## src/rtl/exc_ctrl_pkg.sv

```systemverilog
// Shared definitions for the MEM-stage exception controller: exception
// codes, CP0 register addresses, bus widths and the MTC0 forwarding helper.
package exc_ctrl_pkg;

    localparam int HARDINT_W = 6;
    localparam int DATABUS_W = 32;
    localparam int ADDRBUS_W = 32;

    localparam logic [31:0] EXCT_NONE = 32'h0000_0000;
    localparam logic [31:0] EXCT_INT  = 32'h0000_0001;
    localparam logic [31:0] EXCT_ADEL = 32'h0000_0004;
    localparam logic [31:0] EXCT_ADES = 32'h0000_0005;
    localparam logic [31:0] EXCT_SYS  = 32'h0000_0008;
    localparam logic [31:0] EXCT_BP   = 32'h0000_0009;
    localparam logic [31:0] EXCT_RI   = 32'h0000_000A;
    localparam logic [31:0] EXCT_OV   = 32'h0000_000C;
    localparam logic [31:0] EXCT_ERET = 32'h0000_000E;

    localparam logic [4:0] CP0_BADVADDR = 5'd8;
    localparam logic [4:0] CP0_STATUS   = 5'd12;
    localparam logic [4:0] CP0_CAUSE    = 5'd13;
    localparam logic [4:0] CP0_EPC      = 5'd14;

    // One arbitration result: the code issued to CP0 and its faulting address.
    typedef struct packed {
        logic [DATABUS_W-1:0] code;
        logic [ADDRBUS_W-1:0] badvaddr;
    } exc_sel_t;

    // A CP0 register as seen this cycle: an MTC0 in MEM to the same register
    // has not reached CP0 yet, so its data takes precedence.
    function automatic logic [DATABUS_W-1:0] cp0_fwd(
        input logic                 we,
        input logic [4:0]           waddr,
        input logic [4:0]           reg_addr,
        input logic [DATABUS_W-1:0] wdata,
        input logic [DATABUS_W-1:0] cur
    );
        return (we && (waddr == reg_addr)) ? wdata : cur;
    endfunction

endpackage

```

## src/rtl/exc_ctrl_int_sync.sv

```systemverilog
// Multi-stage flop synchroniser for a vector of asynchronous interrupt lines.
module int_sync #(
    parameter int WIDTH  = 6,
    parameter int STAGES = 2
) (
    input  logic             clk,
    input  logic             rst,
    input  logic [WIDTH-1:0] d,
    output logic [WIDTH-1:0] q
);

    logic [WIDTH-1:0] sync_p [STAGES];

    // Shift every line through STAGES flops; all stages clear on reset.
    always_ff @(posedge clk or posedge rst) begin
        if (rst) begin
            for (int i = 0; i < STAGES; i++) sync_p[i] <= '0;
        end else begin
            sync_p[0] <= d;
            for (int i = 1; i < STAGES; i++) sync_p[i] <= sync_p[i-1];
        end
    end

    assign q = sync_p[STAGES-1];

endmodule

```

## src/rtl/exc_ctrl.sv

```systemverilog
// MEM-stage exception arbiter and pipeline redirect unit. Picks one
// exception per instruction, reports it to CP0 and holds the pipeline
// flush/redirect for FLUSH_CYCLES cycles after the detect cycle.
module exc_ctrl
    import exc_ctrl_pkg::*;
#(
    parameter logic [31:0] EXC_VECTOR   = 32'hBFC0_0380,
    parameter int          FLUSH_CYCLES = 1,
    parameter int          SYNC_STAGES  = 2
) (
    input  logic                 clk,
    input  logic                 rst,
    input  logic [HARDINT_W-1:0] hw_int,
    output logic [HARDINT_W-1:0] intr,
    input  logic                 mem_valid,
    input  logic [ADDRBUS_W-1:0] mem_pc,
    input  logic [ADDRBUS_W-1:0] mem_addr,
    input  logic                 if_adel,
    input  logic                 id_ri,
    input  logic                 id_sys,
    input  logic                 id_bp,
    input  logic                 ex_ov,
    input  logic                 mem_adel,
    input  logic                 mem_ades,
    input  logic                 id_eret,
    input  logic                 cp0_we,
    input  logic [4:0]           cp0_waddr,
    input  logic [DATABUS_W-1:0] cp0_wdata,
    input  logic [DATABUS_W-1:0] cp0_status,
    input  logic [DATABUS_W-1:0] cp0_cause,
    input  logic [DATABUS_W-1:0] cp0_epc,
    output logic [DATABUS_W-1:0] exctype,
    output logic [ADDRBUS_W-1:0] badvaddr,
    output logic                 flush,
    output logic [ADDRBUS_W-1:0] new_pc,
    output logic                 busy
);

    localparam logic [0:0] ST_IDLE  = 1'b0;
    localparam logic [0:0] ST_FLUSH = 1'b1;

    localparam logic [3:0] FLUSH_INIT = 4'(FLUSH_CYCLES);

    logic [0:0]           state;
    logic [3:0]           cnt;
    logic [ADDRBUS_W-1:0] npc_q;

    logic [DATABUS_W-1:0] status_eff;
    logic [DATABUS_W-1:0] cause_eff;
    logic [DATABUS_W-1:0] epc_eff;
    logic                 int_pending;
    exc_sel_t             sel;
    logic                 detect;
    logic                 in_flush;
    logic [ADDRBUS_W-1:0] detect_pc;
    logic                 unused_cp0_bits;

    int_sync #(
        .WIDTH  (HARDINT_W),
        .STAGES (SYNC_STAGES)
    ) u_int_sync (
        .clk (clk),
        .rst (rst),
        .d   (hw_int),
        .q   (intr)
    );

    assign status_eff = cp0_fwd(cp0_we, cp0_waddr, CP0_STATUS, cp0_wdata, cp0_status);
    assign cause_eff  = cp0_fwd(cp0_we, cp0_waddr, CP0_CAUSE,  cp0_wdata, cp0_cause);
    assign epc_eff    = cp0_fwd(cp0_we, cp0_waddr, CP0_EPC,    cp0_wdata, cp0_epc);

    // Only IM/IP, IE and EXL take part in interrupt qualification.
    assign unused_cp0_bits = ^{status_eff[31:16], status_eff[7:2],
                               cause_eff[31:16], cause_eff[7:0]};

    // Interrupt needs a pending-and-enabled line, IE set and EXL clear.
    assign int_pending = (|(cause_eff[15:8] & status_eff[15:8]))
                         && status_eff[0] && !status_eff[1];

    // Fixed-priority pick; an address error also selects its faulting address.
    always_comb begin
        sel.code     = EXCT_NONE;
        sel.badvaddr = '0;
        if (int_pending) begin
            sel.code = EXCT_INT;
        end else if (if_adel) begin
            sel.code     = EXCT_ADEL;
            sel.badvaddr = mem_pc;
        end else if (id_ri) begin
            sel.code = EXCT_RI;
        end else if (id_sys) begin
            sel.code = EXCT_SYS;
        end else if (id_bp) begin
            sel.code = EXCT_BP;
        end else if (ex_ov) begin
            sel.code = EXCT_OV;
        end else if (mem_adel) begin
            sel.code     = EXCT_ADEL;
            sel.badvaddr = mem_addr;
        end else if (mem_ades) begin
            sel.code     = EXCT_ADES;
            sel.badvaddr = mem_addr;
        end else if (id_eret) begin
            sel.code = EXCT_ERET;
        end
    end

    // Outputs are forced quiet while reset is held, even with flags present.
    assign detect    = !rst && (state == ST_IDLE) && mem_valid && (sel.code != EXCT_NONE);
    assign in_flush  = !rst && (state == ST_FLUSH);
    assign detect_pc = (sel.code == EXCT_ERET) ? epc_eff : EXC_VECTOR;

    assign exctype  = detect ? sel.code : EXCT_NONE;
    assign badvaddr = detect ? sel.badvaddr : '0;
    assign flush    = detect || in_flush;
    assign busy     = in_flush;
    assign new_pc   = detect ? detect_pc : (in_flush ? npc_q : '0);

    // IDLE -> FLUSH on detect, holding the redirect PC; count down back to IDLE.
    always_ff @(posedge clk or posedge rst) begin
        if (rst) begin
            state <= ST_IDLE;
            cnt   <= '0;
            npc_q <= '0;
        end else begin
            case (state)
                ST_IDLE: begin
                    if (detect) begin
                        state <= ST_FLUSH;
                        cnt   <= FLUSH_INIT;
                        npc_q <= detect_pc;
                    end
                end
                default: begin
                    if (cnt <= 4'd1) begin
                        state <= ST_IDLE;
                    end else begin
                        cnt <= cnt - 4'd1;
                    end
                end
            endcase
        end
    end

endmodule

```

## config.mk

```make
export PLATFORM = asap7
export DESIGN_NAME = exc_ctrl
export DESIGN_NICKNAME = d
export VERILOG_FILES = /design/src/rtl/exc_ctrl_pkg.sv /design/src/rtl/exc_ctrl_int_sync.sv /design/src/rtl/exc_ctrl.sv
export SDC_FILE = /design/constraint.sdc
export NUM_CORES = 1
export LEC_CHECK = 0
export BUFFER_PORTS_ARGS = -buffer_cell BUFx2_ASAP7_75t_R
export CAP_MARGIN = 20
export CORE_MARGIN = 3
export CORE_UTILIZATION = 41
export CORNER = TC
export CTS_BUF_LIST = BUFx4_ASAP7_75t_R BUFx8_ASAP7_75t_R
export DETAILED_ROUTE_END_ITERATION = 7
export GPL_ROUTABILITY_DRIVEN = 0
export PLACE_DENSITY_LB_ADDON = 0.2
export SLEW_MARGIN = 30
export SYNTH_ARGS = -nofsm -noshare
export SYNTH_HDL_FRONTEND = slang
export SYNTH_SLANG_ARGS = --single-unit
```

## constraint.sdc

```tcl
# times in ps, capacitances in fF
create_clock -name clk -period 360 [get_ports clk]
set_input_delay 36 -clock clk [delete_from_list [all_inputs] [get_ports clk]]
set_output_delay 36 -clock clk [all_outputs]
set_load 0.5 [all_outputs]
```

# Yosys cells after proc, flatten, opt, wreduce, memory -nomap -nowiden
# Index checks and enable logic that the tools add are counted.
[totals]
regBits = 49
latch_bits = 0
ram_bits = 0
romBits = 0
in_bits = 215
output_inout_bits = 104
wordCells = 60
memories = 0
[classes]
add_sub_neg = 1
multipliers = 0
div_mod_pow = 0
n_lt_le_gt_ge = 1
n_eq_ne = 5
shifts = 0
muxes = 29
bitwise_logic = 2
reduce_logical = 17
[ops]
columns = ["op", "count"]
rows = [
  ["$mux W32", 18],
  ["$mux W64", 2],
  ["$eq A32 B4 Y1 const B", 1],
  ["$mux W16", 2],
  ["$reduce_bool A32 Y1", 1],
  ["$mux W4", 4],
  ["$eq A5 B4 Y1 const B", 3],
  ["$logic_and A1 B1 Y1", 9],
  ["$and A8 B8 Y8", 1],
  ["$reduce_or A8 Y1", 1],
  ["$le A4 B1 Y1 const B", 1],
  ["$reduce_and A2 Y1", 2],
  ["$sub A4 B1 Y4 const B", 1],
  ["$mux W1", 3],
  ["$logic_not A1 Y1", 2],
  ["$ne A2 B2 Y1 const B", 1],
  ["$reduce_bool A2 Y1", 1],
  ["$logic_or A1 B1 Y1", 1],
  ["$not A1 Y1", 1],
]

# Logic depth before layout (Yosys ltp)
# Gate-level depths: netlist (run 1).
[logic_depth]
word_depth = 13
depth_mapped = 9
mapped_depth_nobuf = 7

# Cells and area by module
# Synthesis (run 1) repeated with hierarchy kept, for this count alone.
[hier_totals]
cells_unflattened = 472
area_unflattened_um2 = 61.688
[modules_own_cells]
columns = ["mod", "instances", "cells_each", "area_each_um2"]
rows = [
  ["exc_ctrl", 1, 440, 55.710],
  ["int_sync", 1, 32, 5.978],
]

# Worst setup path after synthesis (run 1)
# Ideal clock, no wire load.
[synth_path]
path_type = "input to output"
startpoint = "input rst"
endpoint = "output new_pc[17]"
arrival_time_ps = 365.4
slack_ps = -41.4
path_stages = 6
n_path_buf = 1
cell_sequence = "INVx1 -> AND3x1 -> AND2x2 -> BUFx2 -> AND4x1 -> OA21x2"
[synth_between]
elab_chain_cells = 5
word_cells_on_any_way = 7
[synth_lines]
columns = ["item", "line", "rtl"]
rows = [
  ["from (decl)", "exc_ctrl.sv:12", "input logic rst,"],
  ["$logic_not A1 Y1 (no line) (*)", "-", ""],
  ["$logic_and A1 B1 Y1 (3 in series)", "exc_ctrl.sv:109", "assign detect = !rst && (state == ST_IDLE) && mem_valid && (sel.code != EXCT_NONE);"],
  ["$mux W32 (*)", "exc_ctrl.sv:117", "assign new_pc = detect ? detect_pc : (in_flush ? npc_q : '0);"],
  ["to (decl)", "exc_ctrl.sv:35", "output logic [ADDRBUS_W-1:0] new_pc,"],
]
# Every way passes the cells marked *; elsewhere a longest branch is shown, timed or not.

# Worst setup path after layout (run 1)
[layout_path]
startpoint = "input cp0_we"
endpoint = "output new_pc[0]"
[layout_between]
elab_chain_cells = 10
word_cells_on_any_way = 17
[layout_lines]
columns = ["item", "line", "rtl"]
rows = [
  ["from (decl)", "exc_ctrl.sv:26", "input logic cp0_we,"],
  ["$logic_and A1 B1 Y1", "exc_ctrl_pkg.sv:39", "return (we && (waddr == reg_addr)) ? wdata : cur;"],
  ["$mux W16", "exc_ctrl_pkg.sv:39", ""],
  ["$and A8 B8 Y8", "exc_ctrl.sv:77", "assign int_pending = (|(cause_eff[15:8] & status_eff[15:8]))"],
  ["$reduce_or A8 Y1", "exc_ctrl.sv:77", ""],
  ["$logic_and A1 B1 Y1 (2 in series)", "exc_ctrl.sv:78", "&& status_eff[0] && !status_eff[1];"],
  ["$mux W32", "exc_ctrl.sv:84", "if (int_pending) begin"],
  ["$eq A32 B4 Y1 / $reduce_bool A32 Y1 (equally long branches)", "exc_ctrl.sv:111, exc_ctrl.sv:109", ""],
  ["$mux W32 / $logic_and A1 B1 Y1 (equally long branches)", "exc_ctrl.sv:111, exc_ctrl.sv:109", ""],
  ["$mux W32 (*)", "exc_ctrl.sv:117", ""],
]
# Marked as above.

==> impl_metrics.py, run 1 <==
metrics = {
    "sta": {
        "setup_ws_ps": 1.969,
        "fin_skew_ps": 4.607,
        "max_freq_mhz": 2793,
        "worstMarginPinSlew_ps": 152.2,
        "finalCriticalPeriod_ps": 358.0,
        "hold_viol": 0,
        "finalCritPeriodShare_pct": 99.45,
        "rsz0062_at_grt": "true",
        "whs_ps": 6.853,
        "maxSlewHeadroom_pct": 52.43,
        "final.setup.tns_ps": 0,
        "final_max_slew_viol_count": 0,
        "finalSetupViolCount": 0,
    },
    "floorplan": {
        "die_area_sq_um": 324.6,
        "io_pins": 319,
        "die_h_um": 18.02,
        "start_util_pct": 42.54,
        "die_w_um": 18.02,
        "core_area_sq_um": 139.2,
        "num_rows": 43,
    },
    "place": {
        "port_buffers": 244,
        "placed_area_sq_um": 80.18,
        "pre_cts_slack_ps": -7.027,
        "dpl.hpwl_um": 2014,
        "place_inst": 843,
    },
    "synth": {
        "synth_common_cells": "89 x AND2x2, 58 x BUFx2, 49 x DFFASRHQNx1, 46 x AO21x1, 39 x INVx1",
        "yosysSeqAreaShare_pct": 31.37,
        "synth_most_common_cell": "AND2x2",
        "yosysUniqueCellTypes": 30,
        "synth_top_area_share_pct": 31.37,
        "synth_top_area_cell": "DFFASRHQNx1",
        "avgSynthCellArea_sq_um": 0.1231,
        "synth_ff_type": "DFFASRHQNx1",
        "synth-seq-cells": 49,
        "async_flop_share_pct": 100.0,
        "syn_area_sq_um": 59.21,
        "yosysWarnings": 1,
        "synthTopCellsByArea": "DFFASRHQNx1 31%, AND2x2 13%, BUFx2 7.1%",
        "syn_inst": 481,
    },
    "critical_path": {
        "critPathLaunchType": "input port",
        "worstPathRequired_ps": 324,
        "r2r_slack_ps": 91,
        "crit_fanout": 6,
        "critPathArrivalTime_ps": 322,
        "crit_type": "in -> out",
        "worst_setup_path_end_kind": "output port",
    },
    "power": {
        "pwr_density_cell_nw_per_um2": 4479,
        "internal-power_mw": 0.2536,
        "sw_frac_of_total_pct": 32.37,
        "power_frac_clock_pct": 24.0,
        "power.total_mw": 0.3751,
        "p_leak_nw": 72.61,
        "comb_power_share_pct": 40.0,
        "seqPwrFrac_pct": 36.0,
        "peakVddDrop_mv": 2.879,
        "power.switching_mw": 0.1214,
    },
    "finish": {
        "final_cells": 869,
        "final_area_sq_um": 83.75,
        "syn_to_final_growth_pct": 41.44,
        "diodes": 0,
        "fin_nets": 997,
        "drive_gt1_share_pct": 59.13,
        "utilization_pct": 60.17,
    },
    "global_routing": {
        "overflow": 0,
        "grt.total_usage_pct": 8.371,
        "grt_pass1_vias": 5736,
        "grt_pass1_wl_um": 3308,
        "grt_max_degree": 50,
    },
    "cts": {
        "root_buffer": "BUFx4",
        "cts.path.max_buffers": 2,
        "clk_latency_ps": 59,
        "cts_buffers": 5,
        "numClockSinks": 49,
        "cts_tree": "done",
        "path_clk_slew_ps": 29,
        "htreeDepth": 2,
    },
    "route": {
        "viasPerCell": 6.598,
        "ant_nets": 0,
        "drc_errors": 0,
        "wl_m3_um": 886,
        "drtPass1Iterations": 4,
        "wl_um": 2340,
        "route.detailed.wl_per_inst_um": 2.693,
        "m2_length_um": 587,
        "drt_iter0_drc": 114,
        "vias": 5734,
        "route.m4.wl_um": 584,
    },
    "run": {
        "maxCapViolCount": 0,
    },
    "outcome": {
        "outcome": "complete, no violations",
    },
    "min_path": {
        "holdCritPathClass": "in -> reg",
    },
}
-- flip-flops by register name, indices dropped and copies added, names as in the netlist --
name / flops
npc_q: 32
u_int_sync.sync_p: 6
state: 1
cnt: 4
u_int_sync.q: 6
-- critical path: stages --
cell and delay, ps:
BUFx12f 13, INVx3 6, OR4x1 50, AO221x1 37
AO22x2 30, OR3x1 43, AO21x2 42, BUFx6f 25
OA21x2 18, BUFx3 18
-- layout make-up --
class	count	area, sq um
clock buffer	6	0.6853
clock inverter	2	0.1604
fill	819	55.43
inverter	40	1.823
multi-input combinational	322	33.96
sequential	49	18.57
tap	86	2.508
tie	77	3.368
timing repair buffer	287	22.67
-- metal layers --
layer	GRT usage (%)	vias up
M4	10.55	167
M6	0	0
M5	6.087	2
M7	0	-
M1	-	2172
M2	11.95	2926
M3	13.89	467
-- worst paths after layout --
path	start	end	depth (start not counted)
min reg2reg	u_int_sync.sync_p[9]	u_int_sync.q[3]	1
max	cp0_we	new_pc[0]	10
min in group asynchronous	rst	cnt[3]	3
max reg2reg	state	npc_q[24]	6
min	hw_int[4]	u_int_sync.sync_p[10]	3
max in group asynchronous	rst	npc_q[0]	3
-- cells by family (layout without fill, tap and decap cells) --
kind of cell | after synthesis | after routing | share of synthesized area (%)
flops | 49 | 49 | 31.37
buf+inv | 108 | 335 | 11.60
compound gates | 162 | 162 | 31.59
other cells | 2 | 77 | 0.1477
simple gates | 160 | 160 | 25.29
-- timing repair --
action / in CTS / in global routing
hold buffers: 12 / 0
resized for setup: 30 / 27
pin swaps: 7 / 6
endpoints found under the setup margin: 32 / 33
gates cloned: 5 / 0
setup buffers: 0 / 1
hold endpoints to repair: 6 / 0
-- power by group through the flow --
stage / clock [mW] / combinational, mW / sequential, mW
2_1_floorplan: 0 / 0.0894 / 0.139
3_3_place_gp: 0 / 0.138 / 0.139
3_5_place_dp: 0 / 0.140 / 0.139
4_1_cts: 0.0915 / 0.147 / 0.135
5_1_grt: 0.0969 / 0.158 / 0.135
6_report: 0.0902 / 0.150 / 0.135
-- placed cells by master, fill, tap and decap left out, types with 24 or more instances in the layout --
| cell type | n |
|---|---|
| AND2x2 | 88 |
| TIEHIx1 | 49 |
| AOI21x1 | 25 |
| AO22x1 | 32 |
| BUFx3 | 52 |
| OA22x2 | 24 |
| TIELOx1 | 28 |
| BUFx2 | 223 |
| AO21x1 | 44 |
| DFFASRHQNx1 | 49 |
| INVx1 | 37 |
No activity file was read; power rests on OpenSTA's default activity.
==> inputs of run 2 (changes only) <==
--- a/config.mk
+++ b/config.mk
@@ -5,10 +5,11 @@
 export SDC_FILE = /design/constraint.sdc
 export NUM_CORES = 1
 export LEC_CHECK = 0
+export ABC_AREA = 1
 export BUFFER_PORTS_ARGS = -buffer_cell BUFx2_ASAP7_75t_R
 export CAP_MARGIN = 20
 export CORE_MARGIN = 3
-export CORE_UTILIZATION = 41
+export CORE_UTILIZATION = 42
 export CORNER = TC
 export CTS_BUF_LIST = BUFx4_ASAP7_75t_R BUFx8_ASAP7_75t_R
 export DETAILED_ROUTE_END_ITERATION = 7
==> constraint.sdc (replaced) <==
# times in ps, capacitances in fF
create_clock -name clk -period 320 [get_ports clk]
set_input_delay 32 -clock clk [delete_from_list [all_inputs] [get_ports clk]]
set_output_delay 32 -clock clk [all_outputs]
set_load 0.5 [all_outputs]
==> impl_metrics.py, run 2 <==
metrics = {
    "global_routing": {
        "grt.total_usage_pct": 8.079,
        "grt_pass1_vias": 6071,
        "grt_use_m4_pct": 6.378,
        "busiest_layer": "M2",
        "m3_usage_pct": 13.89,
        "grt_max_degree": 51,
        "grt_pass1_wl_um": 3529,
        "use_m2_pct": 15.82,
        "overflow": 0,
    },
    "sta": {
        "whs_ps": 9.006,
        "rsz0062_at_grt": "true",
        "maxSlewHeadroom_pct": 53.71,
        "worstMarginPinSlew_ps": 148.1,
        "hold_viol": 0,
        "finalCritPeriodShare_pct": 112.0,
        "finalSetupViolCount": 67,
        "max_freq_mhz": 2790,
        "setup_ws_ps": -38.43,
        "fin_skew_ps": 4.677,
        "finalCriticalPeriod_ps": 358.4,
        "final_max_slew_viol_count": 0,
    },
    "floorplan": {
        "io_pins": 319,
        "die_w_um": 18.63,
        "die_h_um": 18.63,
        "num_rows": 45,
        "core_area_sq_um": 152.9,
        "start_util_pct": 43.83,
        "die_area_sq_um": 347.1,
    },
    "finish": {
        "diodes": 0,
        "nFillCells": 854,
        "top_register": "npc_q",
        "final_common_cell": "BUFx2",
        "largest_reg_flops": 32,
        "final_cell_mix": "209 x BUFx2, 98 x INVx1, 90 x BUFx3, 57 x NOR2x1",
        "drive_gt1_share_pct": 42.55,
        "fin_nets": 1140,
        "syn_to_final_growth_pct": 44.56,
    },
    "min_path": {
        "holdCritPathClass": "in -> reg",
        "hold_start": "cp0_epc[16]",
    },
    "synth": {
        "synth_xor_area_share_pct": 0,
        "yosysWarnings": 1,
        "synth_most_common_cell": "INVx1",
        "synth-seq-cells": 49,
        "syn_inst": 592,
        "yosysSeqAreaShare_pct": 27.72,
        "syn_area_sq_um": 67.01,
        "avgSynthCellArea_sq_um": 0.1132,
        "yosysUniqueCellTypes": 30,
        "synthSimpleGateAreaFrac_pct": 28.37,
        "synth-compound-area-share_pct": 27.59,
        "synth_top_area_cell": "DFFASRHQNx1",
        "synthAdderAreaFrac_pct": 0,
        "synth_ff_type": "DFFASRHQNx1",
        "synth_common_cells": "99 x INVx1, 68 x BUFx2, 59 x NOR2x1, 49 x DFFASRHQNx1, 48 x AO21x1",
        "synthTopCellsByArea": "DFFASRHQNx1 28%, NOR2x1 7.7%, BUFx2 7.4%",
        "synth_top_area_share_pct": 27.72,
        "synth_comb_area_leader": "simple AND/OR/NAND/NOR gates",
        "async_flop_share_pct": 100.0,
    },
    "critical_path": {
        "cp-endpoint": "badvaddr[11]",
        "crit_start": "cp0_waddr[1]",
        "path_delay_family": "buffers and inverters",
        "r2r-start": "state",
        "crit_type": "in -> out",
        "cp.depth": 16,
        "crit_fanout": 8,
        "critPathLaunchType": "input port",
        "worst_setup_path_end_kind": "output port",
        "reg2reg_to": "npc_q[1]",
        "cpMostUsedCell": "BUFx12f",
        "worstPathRequired_ps": 288,
        "max_stage_delay_ps": 29,
        "critPathBufInv": 6,
        "r2r_slack_ps": 47,
        "worstPathCellList": "BUFx12f, BUFx12f, NOR2x2, NAND2x2, BUFx6f, OAI21x1, NAND3x1, NAND2x1, NOR2x1, NAND2x1, AOI21x1, AOI21x1, BUFx6f, BUFx12f, AND3x1, BUFx3",
        "rr_worst_depth": 8,
        "critPathArrivalTime_ps": 326,
        "crit_slowest_cell": "BUFx6f",
    },
    "route": {
        "vias": 6566,
        "drc_errors": 0,
        "drt_iter0_drc": 161,
        "viasPerCell": 6.463,
        "drtPass1Iterations": 4,
        "wl_um": 2457,
        "route.detailed.wl_per_inst_um": 2.418,
        "ant_nets": 0,
    },
    "cts": {
        "path_clk_slew_ps": 29,
        "cts.path.max_buffers": 2,
        "numClockSinks": 49,
        "cts_buffers": 5,
        "root_buffer": "BUFx4",
        "cts_tree": "done",
        "clk_latency_ps": 60,
        "htreeDepth": 2,
    },
    "power": {
        "p_leak_nw": 85.56,
        "pwr_density_cell_nw_per_um2": 5496,
        "power.total_mw": 0.5324,
        "peakVddDrop_mv": 2.128,
    },
    "place": {
        "dpl.hpwl_um": 2051,
        "port_buffers": 244,
    },
    "outcome": {
        "outcome": "finished, violations left",
        "violations": "negative setup slack",
    },
    "run": {
        "maxCapViolCount": 0,
    },
}
## run 2: cell types whose count changed after synthesis, sizes merged, moves of 23 or more
cell | previous run | this run
INV | 40 | 106
AND2 | 90 | 26
NOR2 | 5 | 62
AND3 | 5 | 42
OAI21 | 0 | 35
AO22 | 34 | 0
AO32 | 0 | 32
OA22 | 24 | 0
AND4 | 23 | 0
## run 2: where the power goes
part / total (mW) / internal [mW] / leakage, nW / switching [mW]
Combinational: 0.258 / 0.132 / 76.3 / 0.126
Sequential: 0.175 / 0.158 / 8.32 / 0.0171
Clock: 0.0992 / 0.0344 / 0.969 / 0.0648
Total: 0.532 / 0.324 / 85.6 / 0.208
## run 2: cell type report
type	instances	area (sq um)	share of cell area (%)
Multi-Input combinational cell	358	37.94	39.16
Sequential cell	49	18.57	19.18
Clock inverter	3	0.5103	0.5268
Timing Repair Buffer	328	28.47	29.39
Inverter	106	4.870	5.027
Tap cell	90	2.624	2.709
Tie cell	77	3.368	3.477
Clock buffer	5	0.5103	0.5268
## run 2: worst register-to-register path: stages (launching register included)
cell	delay, ps
DFFASRHQNx1	65
AND3x1	26
INVx1	23
AOI21x1	21
BUFx6f	28
BUFx4f	29
BUFx3	22
BUFx3	24
OAI22x1	14
## run 2: worst min-delay path by stage
stage	endpoint	slack, ps	cells past startpoint
global placement	u_int_sync.sync_p[11]	37	1
finish	npc_q[16]	9	4
CTS	u_int_sync.sync_p[6]	0.08	3
floorplan	u_int_sync.sync_p[10]	22	0
detailed placement	u_int_sync.sync_p[11]	38	1
global route	npc_q[16]	8	4
## run 2: what timing repair did
item                                    CTS  global route
setup buffers                             9             6
endpoints found under the setup margin   67            73
gates resized for setup                  81            22
endpoints found under the hold margin     6             4
pin swaps                                 6            10
hold buffers                             14             4
cloned                                    7             3
## run 2: layer usage
| metal | up-vias | wire (um) |
|---|---|---|
| M1 | 2545 | - |
| M2 | 3374 | 823 |
| M3 | 526 | 969 |
| M4 | 119 | 457 |
| M5 | 2 | 206 |
| M6 | 0 | 0 |
| M7 | - | 0 |
## run 2: logic make-up after synthesis
logic type / after synthesis
other: 2
DFF: 49
buffers and inverters: 184
and+or+nand+nor: 193
AOI/OAI and AO/OA: 164
## run 2: metrics by stage
stage / area, sq um / worst slack (ps) / std cells / util (%) / TNS, ps
after floorplan: 70.48 / -9.516 / 667 / - / -249.6
after global placement: 89.05 / -47.18 / 966 / 58.25 / -4066
after detailed placement: 89.05 / -54.92 / 966 / 58.25 / -4771
after CTS: 95.13 / -35.94 / 1004 / 62.23 / -2138
after global routing: 96.87 / -51.23 / 1016 / 63.37 / -3205
final: 96.87 / -38.43 / 1016 / 63.37 / -2253
==> inputs of run 3 (changes only) <==
--- a/config.mk
+++ b/config.mk
@@ -9,7 +9,7 @@
 export BUFFER_PORTS_ARGS = -buffer_cell BUFx2_ASAP7_75t_R
 export CAP_MARGIN = 20
 export CORE_MARGIN = 3
-export CORE_UTILIZATION = 42
+export CORE_UTILIZATION = 43
 export CORNER = TC
 export CTS_BUF_LIST = BUFx4_ASAP7_75t_R BUFx8_ASAP7_75t_R
 export DETAILED_ROUTE_END_ITERATION = 7
@@ -18,4 +18,6 @@
 export SLEW_MARGIN = 30
 export SYNTH_ARGS = -nofsm -noshare
 export SYNTH_HDL_FRONTEND = slang
+export SYNTH_HIERARCHICAL = 1
+export SYNTH_MINIMUM_KEEP_SIZE = 0
 export SYNTH_SLANG_ARGS = --single-unit
==> impl_metrics.py, run 3 <==
metrics = {
    "floorplan": {
        "start_util_pct": 44.80,
        "die_area_sq_um": 356.0,
        "die_h_um": 18.87,
        "core_area_sq_um": 159.0,
        "num_rows": 46,
        "die_w_um": 18.87,
        "io_pins": 319,
    },
    "sta": {
        "final_max_slew_viol_count": 0,
        "finalCritPeriodShare_pct": 117.3,
        "setup_ws_ps": -55.28,
        "maxSlewHeadroom_pct": 60.39,
        "final.setup.tns_ps": -3881,
        "fin_skew_ps": 3.497,
        "hold_viol": 0,
        "finalSetupViolCount": 94,
        "max_freq_mhz": 2665,
        "finalCriticalPeriod_ps": 375.3,
        "rsz0062_at_grt": "true",
        "worstMarginPinSlew_ps": 126.8,
    },
    "place": {
        "pre_cts_slack_ps": -86.88,
        "port_buffers": 244,
        "place_inst": 1034,
        "dpl.hpwl_um": 2106,
    },
    "global_routing": {
        "grt_pass1_wl_um": 3685,
        "grt_max_degree": 39,
        "grt_pass1_vias": 6452,
        "overflow": 0,
        "grt.total_usage_pct": 8.217,
    },
    "synth": {
        "synth_top_area_cell": "DFFASRHQNx1",
        "synthTopCellsByArea": "DFFASRHQNx1 26%, OAI21x1 13%, NAND2x1 12%",
        "syn_inst": 630,
        "synth_ff_type": "DFFASRHQNx1",
        "avgSynthCellArea_sq_um": 0.1130,
        "synth_common_cells": "100 x NAND2x1, 93 x INVx1, 81 x OAI21x1, 60 x BUFx2, 49 x DFFASRHQNx1",
        "syn_area_sq_um": 71.21,
        "synth_top_area_share_pct": 26.09,
        "yosysSeqAreaShare_pct": 26.09,
        "async_flop_share_pct": 100.0,
        "yosysWarnings": 33,
        "synth-seq-cells": 49,
        "synth_most_common_cell": "NAND2x1",
        "yosysUniqueCellTypes": 26,
    },
    "route": {
        "vias": 6641,
        "drt_iter0_drc": 112,
        "ant_nets": 0,
        "route.detailed.wl_per_inst_um": 2.293,
        "viasPerCell": 6.076,
        "route.m4.wl_um": 423,
        "wl_um": 2506,
        "wl_m3_um": 962,
        "drc_errors": 0,
        "drtPass1Iterations": 4,
        "m2_length_um": 741,
    },
    "outcome": {
        "outcome": "finished, violations left",
        "violations": "negative setup slack",
    },
    "cts": {
        "cts_buffers": 5,
        "numClockSinks": 49,
        "clk_latency_ps": 59,
        "cts.path.max_buffers": 2,
        "cts_tree": "done",
        "htreeDepth": 2,
        "path_clk_slew_ps": 30,
        "root_buffer": "BUFx4",
    },
    "min_path": {
        "holdCritPathClass": "in -> reg",
    },
    "critical_path": {
        "critPathArrivalTime_ps": 343,
        "max_stage_delay_ps": 33,
        "worst_setup_path_end_kind": "output port",
        "critPathLaunchType": "input port",
        "crit_slowest_cell": "NOR3x1",
        "cpMostUsedCell": "NOR3x1",
        "worstPathRequired_ps": 288,
        "crit_type": "in -> out",
        "worstPathCellList": "BUFx12f, INVx5, NOR2x2, NAND2x2, BUFx3, NOR3x1, NOR3x1, NOR2x1, NAND2x1, OAI21x1, BUFx6f, BUFx12f, NAND3x2, NOR3x1, OAI21x1, BUFx3",
        "crit_fanout": 6,
    },
    "finish": {
        "utilization_pct": 68.35,
        "drive_gt1_share_pct": 44.16,
        "fin_nets": 1215,
        "final_cells": 1093,
        "diodes": 0,
        "top_register": "npc_q",
        "syn_to_final_growth_pct": 52.56,
        "final_cell_mix": "205 x BUFx2, 105 x BUFx3, 90 x INVx1, 83 x NAND2x1, 81 x OAI21x1",
        "largest_reg_flops": 32,
        "final_common_cell": "BUFx2",
    },
    "power": {
        "peakVddDrop_mv": 2.444,
        "power.total_mw": 0.5951,
        "p_leak_nw": 103.6,
        "pwr_density_cell_nw_per_um2": 5478,
    },
    "run": {
        "maxCapViolCount": 0,
    },
}
-- run 3: cell types whose count changed after synthesis, sizes merged, moves of 5 or more --
cell | previous run | this run
OAI21 | 35 | 81
INV | 106 | 111
AO22 | 0 | 32
AO21 | 48 | 32
AND2 | 26 | 9
NOR3 | 1 | 10
NAND2 | 19 | 102
AOI22 | 12 | 0
AO32 | 32 | 0
NOR2 | 62 | 37
OAI22 | 20 | 0
OR3 | 12 | 2
-- run 3: per-layer routing --
layer	share of wire (%)	track usage (%)	vias up
M1	-	-	2657
M2	30	13.92	3337
M3	38	13.33	446
M4	17	6.762	195
M5	15	7.385	4
M6	0	0	2
M7	0	0	-
-- run 3: area by class of cell --
cell class / count / area [sq um]
fillers: 931 / 50.32
multi-input cells: 393 / 43.51
repair buffers: 363 / 34.25
flip-flops and latches: 49 / 18.57
inverters: 111 / 5.482
tie cells: 77 / 3.368
well taps: 92 / 2.683
clock buffers: 5 / 0.5103
clock inverters: 3 / 0.2624
-- run 3: what timing repair did --
action | in CTS | in global routing
gates resized for setup | 150 | 30
setup buffers | 22 | 12
pin swaps | 42 | 34
hold buffers | 14 | 1
endpoints found under the hold margin | 18 | 1
endpoints found under the setup margin | 83 | 101
cloned | 5 | 1
-- run 3: where the power goes --
| part | total [mW] | leakage [nW] | internal, mW | switching, mW |
|---|---|---|---|---|
| sequential | 0.183 | 8.02 | 0.169 | 0.0138 |
| combinational | 0.315 | 94.7 | 0.153 | 0.161 |
| clock | 0.0974 | 0.904 | 0.0334 | 0.0640 |
-- run 3: worst max-delay path, delay by kind of cell --
family                 cells  cell delay, ps
buffers and inverters      6             113
AND/OR/NAND/NOR            8             155
AO/OA/AOI/OAI              2              36
-- run 3: kinds of logic (layout without fill, tap and decap cells) --
family | after synthesis | count (layout) | synth area share (%)
flops | 49 | 49 | 26.09
compound gates | 162 | 162 | 25.70
buf+inv | 185 | 482 | 15.81
other cells | 3 | 77 | 0.1843
simple gates | 231 | 231 | 32.23
-- run 3: through the flow --
step	area [sq um]	hold slack [ps]
after floorplan	74.87	19.13
after global placement	95.99	37.59
after detailed placement	95.99	37.58
after CTS	106.2	1.209
after global routing	108.6	0.07217
final	108.6	3.305
-- run 3: final timing paths --
path                                              end  slack [ps]  cells after the start                   from
worst max-delay path                       new_pc[29]         -55                     16                 cp0_we
worst min-delay path            u_int_sync/sync_p[11]           3                      3              hw_int[5]
worst max register to register              npc_q[21]          25                     10                  state
worst min register to register        u_int_sync/q[4]          50                      1  u_int_sync/sync_p[10]
max in group asynchronous                    npc_q[9]         249                      4                    rst
min in group asynchronous             u_int_sync/q[4]          13                      4                    rst
